$ cat src/rtl/nco_phase_serializer.sv
// NCO front end: phase accumulator plus offset, fold into +/-90 deg, 2-bit LSB-first angle slices.
// Latency: 7-cycle frames (Rdy slot, then 6 slices); no backpressure, en sampled only at frame boundaries.
module nco_phase_serializer #(
    parameter int PHASE_W = 16,
    parameter int ANG_W   = 12
) (
    input  logic               clk,
    input  logic               rst_n,
    input  logic               en,
    input  logic [PHASE_W-1:0] fcw,
    input  logic [ANG_W-1:0]   poff,
    output logic               Rdy,
    output logic [1:0]         Ain,
    output logic [1:0]         Xin,
    output logic [1:0]         Yin,
    output logic               ISout,
    output logic               busy
);

    typedef enum logic {S_IDLE, S_RUN} state_t;

    localparam logic signed [ANG_W-1:0] QTR = 12'sd1024;

    state_t               state, state_nxt;
    logic [2:0]           slot, slot_nxt;
    logic                 start;
    logic [PHASE_W-1:0]   acc;
    logic [ANG_W-1:0]     sr;
    logic                 is_pend;
    logic signed [ANG_W-1:0] theta;
    logic                 fold;
    logic [ANG_W-1:0]     ang;

    assign theta = acc[PHASE_W-1 -: ANG_W] + poff;
    assign fold  = (theta > QTR) || (theta < -QTR);
    // Adding or subtracting 2048 modulo 4096 is just an MSB flip.
    assign ang   = {theta[ANG_W-1] ^ fold, theta[ANG_W-2:0]};

    assign Xin  = 2'b00;
    assign Yin  = 2'b00;
    assign busy = (state == S_RUN);

    always_comb begin
        state_nxt = state;
        slot_nxt  = slot;
        start     = 1'b0;
        case (state)
            S_IDLE: begin
                if (en) begin
                    start     = 1'b1;
                    state_nxt = S_RUN;
                    slot_nxt  = 3'd0;
                end
            end
            S_RUN: begin
                if (slot == 3'd6) begin
                    slot_nxt = 3'd0;
                    if (en) start = 1'b1;
                    else    state_nxt = S_IDLE;
                end else begin
                    slot_nxt = slot + 3'd1;
                end
            end
            default: state_nxt = S_IDLE;
        endcase
    end

    always_ff @(posedge clk or negedge rst_n) begin
        if (!rst_n) begin
            state <= S_IDLE;
            slot  <= 3'd0;
        end else begin
            state <= state_nxt;
            slot  <= slot_nxt;
        end
    end

    always_ff @(posedge clk or negedge rst_n) begin
        if (!rst_n) begin
            acc     <= '0;
            sr      <= '0;
            is_pend <= 1'b0;
            Rdy     <= 1'b0;
            Ain     <= 2'b00;
            ISout   <= 1'b0;
        end else if (start) begin
            acc     <= acc + fcw;
            sr      <= ang;
            is_pend <= fold;
            Rdy     <= 1'b1;
            Ain     <= 2'b00;
        end else if (state == S_RUN && slot != 3'd6) begin
            Rdy <= 1'b0;
            Ain <= sr[1:0];
            sr  <= {2'b00, sr[ANG_W-1:2]};
            // Stage 0 captures the flag at the next frame's Rdy, so it changes only here.
            if (slot == 3'd0) ISout <= is_pend;
        end else begin
            Rdy <= 1'b0;
            Ain <= 2'b00;
        end
    end

endmodule

$ cat config.mk
export PLATFORM = asap7
export DESIGN_NAME = nco_phase_serializer
export DESIGN_NICKNAME = d
export VERILOG_FILES = /design/src/rtl/nco_phase_serializer.sv
export SDC_FILE = /design/constraint.sdc
export NUM_CORES = 1
export LEC_CHECK = 0
export ABC_AREA = 1
export BUFFER_PORTS_ARGS = -buffer_cell BUFx3_ASAP7_75t_R
export CAP_MARGIN = 20
export CORE_MARGIN = 1
export CORE_UTILIZATION = 65
export CORNER = WC
export CTS_CLUSTER_DIAMETER = 20
export CTS_CLUSTER_SIZE = 16
export DETAILED_ROUTE_END_ITERATION = 10
export PLACE_DENSITY = 0.88
export SLEW_MARGIN = 40
export SYNTH_ARGS = -nofsm -noshare
export SYNTH_HDL_FRONTEND = slang
export SYNTH_SLANG_ARGS = --single-unit
$ cat constraint.sdc
# times in ps, capacitances in fF
create_clock -name clk -period 730 [get_ports clk]
set_clock_uncertainty 15 [all_clocks]
set_input_delay 146 -clock clk [delete_from_list [all_inputs] [get_ports clk]]
set_output_delay 146 -clock clk [all_outputs]
set_load 5 [all_outputs]
; Yosys cells after proc, flatten, opt, wreduce, memory -nomap -nowiden
; Cells that the tools add are included.
[totals]
register_bits = 37
in_bits = 31
out_inout_bits = 9
elab_cells = 37
[op_classes]
n_addsub = 3
magnitude_cmp = 2
n_eq_ne = 3
muxes = 13
bitwise = 3
n_reduce_logical = 5
[op_table]
columns = cell, count
row1 = 12-bit 2-to-1 mux, 2
row2 = 16-bit adder, 1
row3 = 12-bit adder, 1
row4 = 12-bit greater-than comparator (second input constant), 1
row5 = 12-bit by 11-bit < comparator with 1-bit output (second input constant), 1
row6 = 3-bit 2-to-1 mux, 2
row7 = 3-bit case mux with 2 select lines, 1
row8 = 1-bit 2-to-1 mux, 4
row9 = 2-bit 2-to-1 mux, 2
row10 = 1-bit case mux with 2 select lines, 2
row11 = 3-bit by 1-bit adder with 3-bit output (second input constant), 1
row12 = 3-bit equality test (second input constant), 1
row13 = 3-bit logical NOT, 1
row14 = 3-bit != test (second input constant), 1
row15 = 3-bit AND reduction, 1
row16 = 2-bit != test (second input constant), 1
row17 = 1-bit inverter, 2
row18 = 2-bit nonzero test, 1
row19 = 1-bit logical AND, 1
row20 = 1-bit logical OR, 1
row21 = 1-bit XOR, 1

; Depth between registers and ports, before layout
; Gate-level depths: netlist of run 1.
[depth]
ltp_word = 5
ltp_mapped = 14

; Least setup slack after synthesis of run 1
; Ideal clock, no wire load.
[synth_path]
path_kind = input -> register
start = input poff[0]
end = register sr[11]
setup_time_ps = 37.0
t_arrival_ps = 493.2
required_ps = 678.0
slack_ps = 184.9
stages = 14
path_cell_list = INVx1 -> NOR2x2 -> FAx1 -> INVx1 -> OAI21x1 -> AOI21x1 -> XOR2x2 -> INVx1 -> NOR2x1 -> NAND2x1 -> NOR2x1 -> NAND3x1 -> NOR2x1 -> OAI21x1
[synth_via]
elab_chain_len = 5
elab_cells_between_ends = 6
classes_between = 1 x add/sub / 2 x order compare / 1 x mux / 1 x bitwise / 1 x reduce/logical
[synth_lines]
columns = element, line
row1 = start: declaration, 11  ; input logic [ANG_W-1:0] poff,
row2 = 12-bit adder (*), 34  ; assign theta = acc[PHASE_W-1 -: ANG_W] + poff;
row3 = 12-bit greater-than comparator / 12-bit by 11-bit < comparator with 1-bit output (equally long branches), 35  ; assign fold = (theta > QTR) || (theta < -QTR);
row4 = 1-bit logical OR, 35
row5 = 1-bit XOR (*), 37  ; assign ang = {theta[ANG_W-1] ^ fold, theta[ANG_W-2:0]};
row6 = 12-bit 2-to-1 mux (*), 86  ; end else if (start) begin
row7 = end signal: assignment, 88  ; sr <= ang;
row8 = end signal: assignment, 95  ; sr <= {2'b00, sr[ANG_W-1:2]};
row9 = end: declaration, 28  ; logic [ANG_W-1:0] sr;
; Every way passes the cells marked *; elsewhere a longest branch is shown, timed or not.
; A chain may end at the register's enable or synchronous reset.

; Worst setup path in the final report of run 1
[layout_path]
start = register acc[5]
end = register is_pend
[layout_via]
elab_chain_len = 3
elab_cells_between_ends = 4
classes_between = 1 x add/sub / 2 x order compare / 1 x reduce/logical
[layout_lines]
columns = element, line
row1 = start: declaration, 27  ; logic [PHASE_W-1:0] acc;
row2 = start signal: assignment, 87  ; acc <= acc + fcw;
row3 = 12-bit adder (*), 34
row4 = 12-bit greater-than comparator / 12-bit by 11-bit < comparator with 1-bit output (equally long branches), 35
row5 = 1-bit logical OR (*), 35
row6 = end signal: assignment, 89  ; is_pend <= fold;
row7 = end: declaration, 29  ; logic is_pend;
; Marks and branches as above.

==> results of run 1 <==
[cells by family after synthesis]
logic type | share of synthesized area (%)
AND/OR/NAND/NOR | 21.6
AO/OA/AOI/OAI | 25.1
buffers and inverters | 9.14
other | 0.178
flip-flops | 28.6
XOR/XNOR | 13.8
adder cells (fa/ha/maj) | 1.63
[registers in the layout, indices dropped and copies added (netlist names)]
| signal | flops |
|---|---|
| Ain | 2 |
| ISout | 1 |
| Rdy | 1 |
| acc | 16 |
| busy | 1 |
| is_pend | 1 |
| slot | 3 |
| sr | 12 |
[worst paths after layout]
| kind | endpoint | from | cells after the start |
|---|---|---|---|
| worst max-delay path | is_pend | acc[5] | 13 |
| worst min-delay path | acc[13] | rst_n | 1 |
| worst max register to register | is_pend | acc[5] | 13 |
| worst min register to register | sr[5] | sr[5] | 1 |
| max in group asynchronous | Ain[1] | rst_n | 1 |
| min in group clk | sr[5] | sr[5] | 1 |
[critical path, delay by kind of cell (launching register included)]
kind | cells | cell delay [ps]
adder cells (fa/ha/maj) | 1 | 37
flip-flops | 1 | 152
AND/OR/NAND/NOR | 4 | 89
XOR/XNOR | 1 | 48
buffers and inverters | 3 | 88
AO/OA/AOI/OAI | 4 | 110
[cell type report]
cell class,instances,area [um^2],area share [%]
Inverter,64,2.89,5.26
Tap cell,62,1.81,3.30
Clock inverter,2,0.160,0.292
Timing Repair Buffer,36,3.15,5.74
Sequential cell,37,14.0,25.6
Tie cell,41,1.79,3.27
Multi-Input combinational cell,281,30.5,55.6
Clock buffer,6,0.539,0.983
[metal layers]
layer / track usage (%) / share of wire (%) / vias to the layer above
M7: 0 / 0 / -
M4: 2.20 / 8.8 / 29
M2: 18.8 / 35 / 1779
M3: 18.9 / 52 / 164
M5: 3.04 / 4.2 / 0
M1: - / - / 1345
M6: 0 / 0 / 0
[through the flow]
step	util, %	total power (W)	hold WS (ps)	setup WS, ps
6_report	75.9	0.000420	63.9	159
5_1_grt	75.9	0.000438	63.6	133
4_1_cts	75.9	0.000421	65.7	159
3_5_place_dp	74.9	0.000395	67.9	129
3_3_place_gp	74.9	0.000390	66.8	134
2_1_floorplan	-	0.000376	62.6	185
[cell usage in the layout, fill, tap and decap left out]
master and count:
AND2x2 23, AND3x1 1, AND4x1 1, AO21x1 48, AO221x1 1, AO32x1 1, AOI21x1 22, AOI22x1 2
BUFx2 5, BUFx3 36, BUFx8 1, DFFASRHQNx1 37, FAx1 2, INVx1 58, INVx2 6, INVx3 1
INVx4 1, MAJx2 3, NAND2x1 30, NAND3x1 2, NOR2x1 51, NOR2x2 2, OA21x2 8, OA22x2 2
OAI21x1 26, OAI22x1 6, OR2x2 3, OR3x1 5, TIEHIx1 37, TIELOx1 4, XNOR2x1 1, XNOR2x2 22
XOR2x1 1, XOR2x2 18
[report_power, final]
| group | internal (W) | switching (W) |
|---|---|---|
| Combinational | 0.000144 | 0.000146 |
| Sequential | 0.0000759 | 0.0000265 |
| Clock | 0.0000102 | 0.0000164 |
==> summary.txt, run 1 <==
Route
  • DR WL M4: 66 um
  • Routed M3 length: 391 um
  • Vias per std cell: 6.27
  • Initial drt markers: 60
  • DR vias: 3317
  • DR DRC count: 0
  • Drt wl/cell: 1.42 um
  • M2 wire length: 263 um
  • Total wire length: 753 um
  • 1st-pass router iterations: 4
  • Post-route ant nets: 0

Outcome
  • Status: finished, final reports clean

Clocking
  • Post-CTS Setup Inserts: 0
  • H-tree depth: 2
  • Worst-skew pair later-pin latency: 80 ps
  • Post-cts sizing count: 0
  • CTS tree: built
  • CTS Buf Count: 5
  • # hold bufs at CTS: 0
  • Clk slew on worst S/H paths: 58 ps
  • Longest Clk Path Bufs: 2
  • TritonCTS Sinks: 37
  • Clock root buffer: BUFx2

Layout
  • # fillers: 398
  • Fin area: 54.9 um^2
  • Post-route insts no fill: 529
  • Share of cells above drive strength 1: 28.1%
  • Nets: 499
  • Synth-to-Final Area Change: 11.7%
  • Antenna diodes: 0

Place
  • GPL Wtd Cong: 0.531
  • PortBufs: 35
  • DP Cell Count: 521
  • Post-DP Area: 54.2 um^2
  • Hpwl dp: 638 um

GRT
  • First-pass GRT wire length: 1320 um
  • Vias in the first global route: 3206
  • Grt total ovfl: 0
  • Largest net degree at the start of global routing: 38
  • Gr usage total: 8.83%

Power
  • Leak: 507 nW
  • Pwr/cell area: 7650 nW/um^2
  • Peak supply drop: 2.09 mV

Critical path
  • Critical path, cell by cell: INVx2 -> FAx1 -> INVx1 -> OAI21x1 -> AOI21x1 -> XOR2x2 -> INVx1 -> NOR2x1 -> NAND2x1 -> NOR2x1 -> NAND3x1 -> OAI21x1 -> OAI21x1
  • CP max-delay cell: DFFASRHQNx1
  • Slowest stage delay, CP: 152 ps
  • Most used cell, CP: OAI21x1
  • Worst EP required: 765 ps
  • Worst-path maximum fanout: 7
  • CP endpoint kind: flip-flop
  • Startpoint types: flip-flop
  • R2R setup slack: 159 ps
  • Kind of critical path: flip-flop to flip-flop
  • Arrival time at the worst endpoint: 607 ps

Floorplanning
  • Std-Cell Rows: 31
  • I/O pin count: 40
  • Die Ht: 10.7 um
  • Die area: 114 um^2
  • Initial Utilization: 67.9%
  • Die Span X: 10.7 um
  • Core ar.: 72.3 um^2

Timing
  • Min Tclk post-route: 571 ps
  • Highest Clock Rate: 1750 MHz
  • Unrepaired setup endpoints after global routing: no
  • Final hold violations: 0
  • Setup TNS: 0 ps
  • Slew HR: 43.6%
  • Final slew viol count: 0
  • Final Setup Violations: 0
  • Tcrit/Tclk final: 78.3%
  • Worst slew pin tran: 180 ps

Synthesis
  • Synth Flop Type: DFFASRHQNx1
  • Synth unique cells: 33
  • Synthesis-stage register bit count: 37
  • Synth top area share: 28.6%
  • Mapped Area: 49.1 um^2
  • Avg Inst Size Synth: 0.123 um^2
  • Post-synth top cells: INVx1 (59), NOR2x1 (51), AO21x1 (48)
  • Most frequent cell after synthesis: INVx1
  • Register area share after synthesis: 28.6%
  • Synth top area cells: DFFASRHQNx1 (29%), NOR2x1 (9.1%), AO21x1 (8.6%)
  • Mapped Cells: 400
  • Yosys top cell by area: DFFASRHQNx1
  • Post-synth ARST share: 100%
  • Synth Warn #: 1

Hold path
  • Hold WC Path Type: input pin to async pin

Flow run
  • Total of max-cap violations: 0
No activity file was read; power rests on OpenSTA's default activity.
==> inputs of run 2 (changes only) <==
- CORE_UTILIZATION: 65 -> 60
- PLACE_DENSITY: 0.88 -> 0.83
- clock period: 730 -> 540 ps (I/O delays scaled with it)
==> summary.txt, run 2 (synthesis gave the netlist of run 1 again) <==
Clocking
  • Post-cts sizing count: 0
  • Post-CTS Setup Inserts: 0
  • Longest Clk Path Bufs: 2
  • Clock root buffer: BUFx2
  • CTS tree: built
  • CTS Buf Count: 5
  • Clk slew on worst S/H paths: 61 ps
  • # hold bufs at CTS: 0
  • H-tree depth: 2
  • Worst-skew pair later-pin latency: 82 ps
  • TritonCTS Sinks: 37

Layout
  • Antenna diodes: 0
  • Top reg by flops: acc
  • Most frequent cells in the layout: INVx1 (59), NOR2x1 (51), AO21x1 (48)
  • Storage cell area: 14.0 um^2
  • # fillers: 441
  • Nets: 518
  • Post-route insts no fill: 552
  • Finished Core Util: 70.1%
  • Max reg flops: 16
  • Top Registers: acc x16, sr x12, slot x3
  • Area of the multi-input gates: 30.5 um^2
  • Share of cells above drive strength 1: 30.7%
  • Synth-to-Final Area Change: 14.6%
  • Most common cell after layout, fill and taps aside: INVx1

Route
  • 1st-pass router iterations: 2
  • Vias per std cell: 6.16
  • Drt wl/cell: 1.43 um
  • DR DRC count: 0
  • DR vias: 3402
  • M2 wire length: 279 um
  • Initial drt markers: 58
  • Total wire length: 788 um
  • Post-route ant nets: 0
  • DR WL M4: 60 um
  • Routed M3 length: 414 um

Timing
  • Min Tclk post-route: 518 ps
  • Tcrit/Tclk final: 95.9%
  • Final Setup Violations: 0
  • Final slew viol count: 0
  • Final hold violations: 0
  • Worst slew pin tran: 174 ps
  • Slew HR: 45.5%
  • Unrepaired setup endpoints after global routing: no
  • Highest Clock Rate: 1930 MHz

Floorplanning
  • Die Ht: 11.0 um
  • Die Span X: 11.0 um
  • I/O pin count: 40
  • Die area: 122 um^2
  • Std-Cell Rows: 33
  • Initial Utilization: 61.1%
  • Core ar.: 80.4 um^2

Critical path
  • R2R setup slack: 22 ps
  • Slowest stage delay, CP: 128 ps
  • Most used cell, CP: NAND2x1
  • CP endpoint kind: flip-flop
  • Startpoint types: flip-flop
  • Critical path, cell by cell: INVx2 -> NAND2x1 -> NAND2x1 -> NOR2x1 -> NAND2x1 -> OAI21x1 -> NAND2x1 -> AOI21x1 -> XOR2x2 -> XOR2x1 -> OAI21x1
  • Arrival time at the worst endpoint: 557 ps
  • Reg2Reg Depth: 11
  • Reg2reg end: is_pend
  • Worst-path maximum fanout: 4
  • Worst EP required: 579 ps
  • Kind of critical path: flip-flop to flip-flop
  • R2r startpoint: acc[7]
  • CP max-delay cell: DFFASRHQNx1

GRT
  • Gr usage total: 8.27%
  • Grt total ovfl: 0
  • Largest net degree at the start of global routing: 38
  • First-pass GRT wire length: 1360 um
  • Vias in the first global route: 3408

Place
  • PortBufs: 35
  • DP Cell Count: 541
  • GPL Wtd Cong: 0.514
  • Hpwl dp: 665 um

Power
  • Peak supply drop: 2.77 mV
  • Pwr/cell area: 10300 nW/um^2
  • Leak: 527 nW

Outcome
  • Status: finished, final reports clean

Hold path
  • Hold WC Path Type: input pin to async pin

Flow run
  • Total of max-cap violations: 0
==> run 2: cell types whose count changed in the layout (fill, tap and decap cells not counted), sizes merged <==
cell	change
INV	+1
BUF	+18
==> run 2: where the power goes <==
part | total, W | leakage (nW) | switching, W | internal, W
sequential | 0.000129 | 84.9 | 0.0000267 | 0.000103
clock | 0.0000337 | 8.96 | 0.0000238 | 0.00000996
combinational | 0.000418 | 433 | 0.000211 | 0.000206
==> run 2: worst max-delay path: cells and delay by family, from the launching register on <==
kind	cells	cell delay [ps]
AO/OA/AOI/OAI	3	65
AND/OR/NAND/NOR	5	151
buffers and inverters	1	34
flip-flops	1	128
XOR/XNOR	2	95
==> run 2: how the worst max path moves through the flow <==
stage                       start       to  slack, ps  depth (start not counted)
final                      acc[7]  is_pend         22                         11
after global placement    poff[0]  is_pend          5                         15
after CTS                  acc[6]  is_pend         15                         10
after detailed placement  poff[0]   sr[11]         -6                         14
after floorplan           poff[0]   sr[11]         33                         14
after global routing       acc[7]  is_pend        0.3                         11
==> run 2: metrics by stage <==
step	hold WS [ps]	setup TNS (ps)	power, W	setup WS [ps]	area, um^2
floorplan	62.6	0	0.000508	32.9	50.8
global placement	65.6	0	0.000538	5.42	55.4
detailed placement	67.0	-11.9	0.000546	-6.35	55.4
CTS	25.9	0	0.000579	14.5	56.1
global route	23.0	0	0.000606	0.346	56.3
finish	23.3	0	0.000581	22.0	56.3
==> run 2: routing by layer <==
| layer | vias to the layer above | share of wire, % | global-route usage [%] |
|---|---|---|---|
| M2 | 1840 | 35 | 17.2 |
| M4 | 30 | 7.6 | 2.10 |
| M6 | 0 | 0 | 0 |
| M7 | - | 0 | 0 |
| M5 | 0 | 4.3 | 2.73 |
| M3 | 149 | 53 | 18.0 |
| M1 | 1383 | - | - |
==> run 2: cell type report <==
class,count,share of cell area [%]
flip-flops and latches,37,24.9
tie cells,41,3.19
clock inverters,3,0.466
repair buffers,55,8.08
well taps,66,3.42
inverters,64,5.10
multi-input cells,281,54.2
clock buffers,5,0.648
==> inputs of run 3 (changes only) <==
- CORE_UTILIZATION: 60 -> 35
- PLACE_DENSITY: 0.83 -> unset
==> summary.txt, run 3 (synthesis gave the netlist of run 1 again) <==
Hold path
  • Hold WC Path Type: input pin to async pin

Power
  • Leak: 541 nW
  • Total power: 0.000588 W
  • Peak supply drop: 2.61 mV
  • Pwr/cell area: 10200 nW/um^2

Clocking
  • CTS Buf Count: 5
  • Post-cts sizing count: 0
  • TritonCTS Sinks: 37
  • Post-CTS Setup Inserts: 0
  • CTS tree: built
  • H-tree depth: 2
  • Worst-skew pair later-pin latency: 81 ps
  • # hold bufs at CTS: 0
  • Longest Clk Path Bufs: 2
  • Clock root buffer: BUFx4
  • Clk slew on worst S/H paths: 36 ps

Timing
  • Setup TNS: 0 ps
  • Highest Clock Rate: 1980 MHz
  • Tcrit/Tclk final: 93.6%
  • Worst slew pin tran: 157 ps
  • Min Tclk post-route: 506 ps
  • Final Setup Violations: 0
  • Unrepaired setup endpoints after global routing: no
  • Final hold violations: 0
  • Final slew viol count: 0
  • Slew HR: 51.1%

Layout
  • Most frequent cells in the layout: INVx1 (59), NOR2x1 (51), AO21x1 (48), DFFASRHQNx1 (37), TIEHIx1 (37)
  • Most common cell after layout, fill and taps aside: INVx1
  • Top Registers: acc x16, sr x12, slot x3
  • Synth-to-Final Area Change: 17.3%
  • Finished Core Util: 42.1%
  • Max reg flops: 16
  • Nets: 521
  • Share of cells above drive strength 1: 31.1%
  • Post-route insts no fill: 575
  • Antenna diodes: 0
  • Top reg by flops: acc

Route
  • 1st-pass router iterations: 3
  • Drt wl/cell: 1.45 um
  • Initial drt markers: 40
  • DR WL M4: 40 um
  • DR DRC count: 0
  • Highest routed metal layer: M5
  • Total wire length: 835 um
  • DR vias: 3363
  • Post-route ant nets: 0
  • Vias per std cell: 5.85
  • M2 wire length: 343 um
  • Routed M3 length: 417 um

Critical path
  • Startpoint types: flip-flop
  • R2r startpoint: acc[7]
  • Worst EP required: 577 ps
  • R2R setup slack: 34 ps
  • Kind of critical path: flip-flop to flip-flop
  • Arrival time at the worst endpoint: 543 ps
  • CP endpoint kind: flip-flop
  • Worst-path maximum fanout: 4
  • Critical path startpoint: acc[7]

Place
  • Hpwl dp: 692 um
  • GPL Wtd Cong: 0.534
  • PortBufs: 35
  • DP Cell Count: 564

GRT
  • Vias in the first global route: 3380
  • Gr usage total: 5.71%
  • First-pass GRT wire length: 1460 um
  • Largest net degree at the start of global routing: 38
  • Grt total ovfl: 0

Floorplanning
  • Core ar.: 137 um^2
  • Die Span X: 13.8 um
  • Die area: 192 um^2
  • Die Ht: 13.8 um
  • I/O pin count: 40
  • Initial Utilization: 35.9%
  • Std-Cell Rows: 43

Outcome
  • Status: finished, final reports clean

Flow run
  • Total of max-cap violations: 0
==> run 3: layout make-up <==
class	instances	area (um^2)
Tap cell	86	2.51
Multi-Input combinational cell	281	30.5
Clock inverter	2	0.160
Tie cell	41	1.79
Fill cell	741	79.1
Clock buffer	6	0.685
Inverter	64	2.87
Sequential cell	37	14.0
Timing Repair Buffer	58	5.06
==> run 3: worst paths after layout <==
kind	end	depth (start not counted)
worst max-delay path	is_pend	11
worst min-delay path	ISout	2
worst max register to register	is_pend	11
worst min register to register	sr[2]	1
max in group asynchronous	acc[5]	4
min in group clk	sr[11]	3
==> run 3: worst max-delay path, stage by stage, from the launching register on <==
cell and delay (ps):
DFFASRHQNx1 119, INVx2 32, NAND2x1 25, NAND2x1 39, NOR2x1 36, NAND2x1 24
OAI21x1 28, NAND2x1 26, AOI21x1 17, XOR2x2 52, XOR2x1 43, OAI21x1 20
==> run 3: routing by layer <==
layer	vias to the layer above	track usage (%)
M1	1388	-
M2	1845	12.5
M3	99	11.8
M4	31	1.32
M5	0	2.06
M6	0	0
M7	-	0
==> run 3: power by group <==
group / leakage (nW) / internal [W] / switching (W)
clock: 14.0 / 0.0000193 / 0.0000221
combinational: 442 / 0.000207 / 0.000210
sequential: 84.9 / 0.000103 / 0.0000262
==> run 3: stage by stage <==
stage / hold slack [ps] / worst slack (ps) / instance area [um^2]
after global routing: 21.4 / 9.45 / 57.6
after CTS: 32.5 / 31.5 / 57.1
final: 25.4 / 34.3 / 57.6
after global placement: 65.8 / 4.42 / 56.2
after floorplan: 62.6 / 32.9 / 50.8
after detailed placement: 66.8 / 0.223 / 56.2
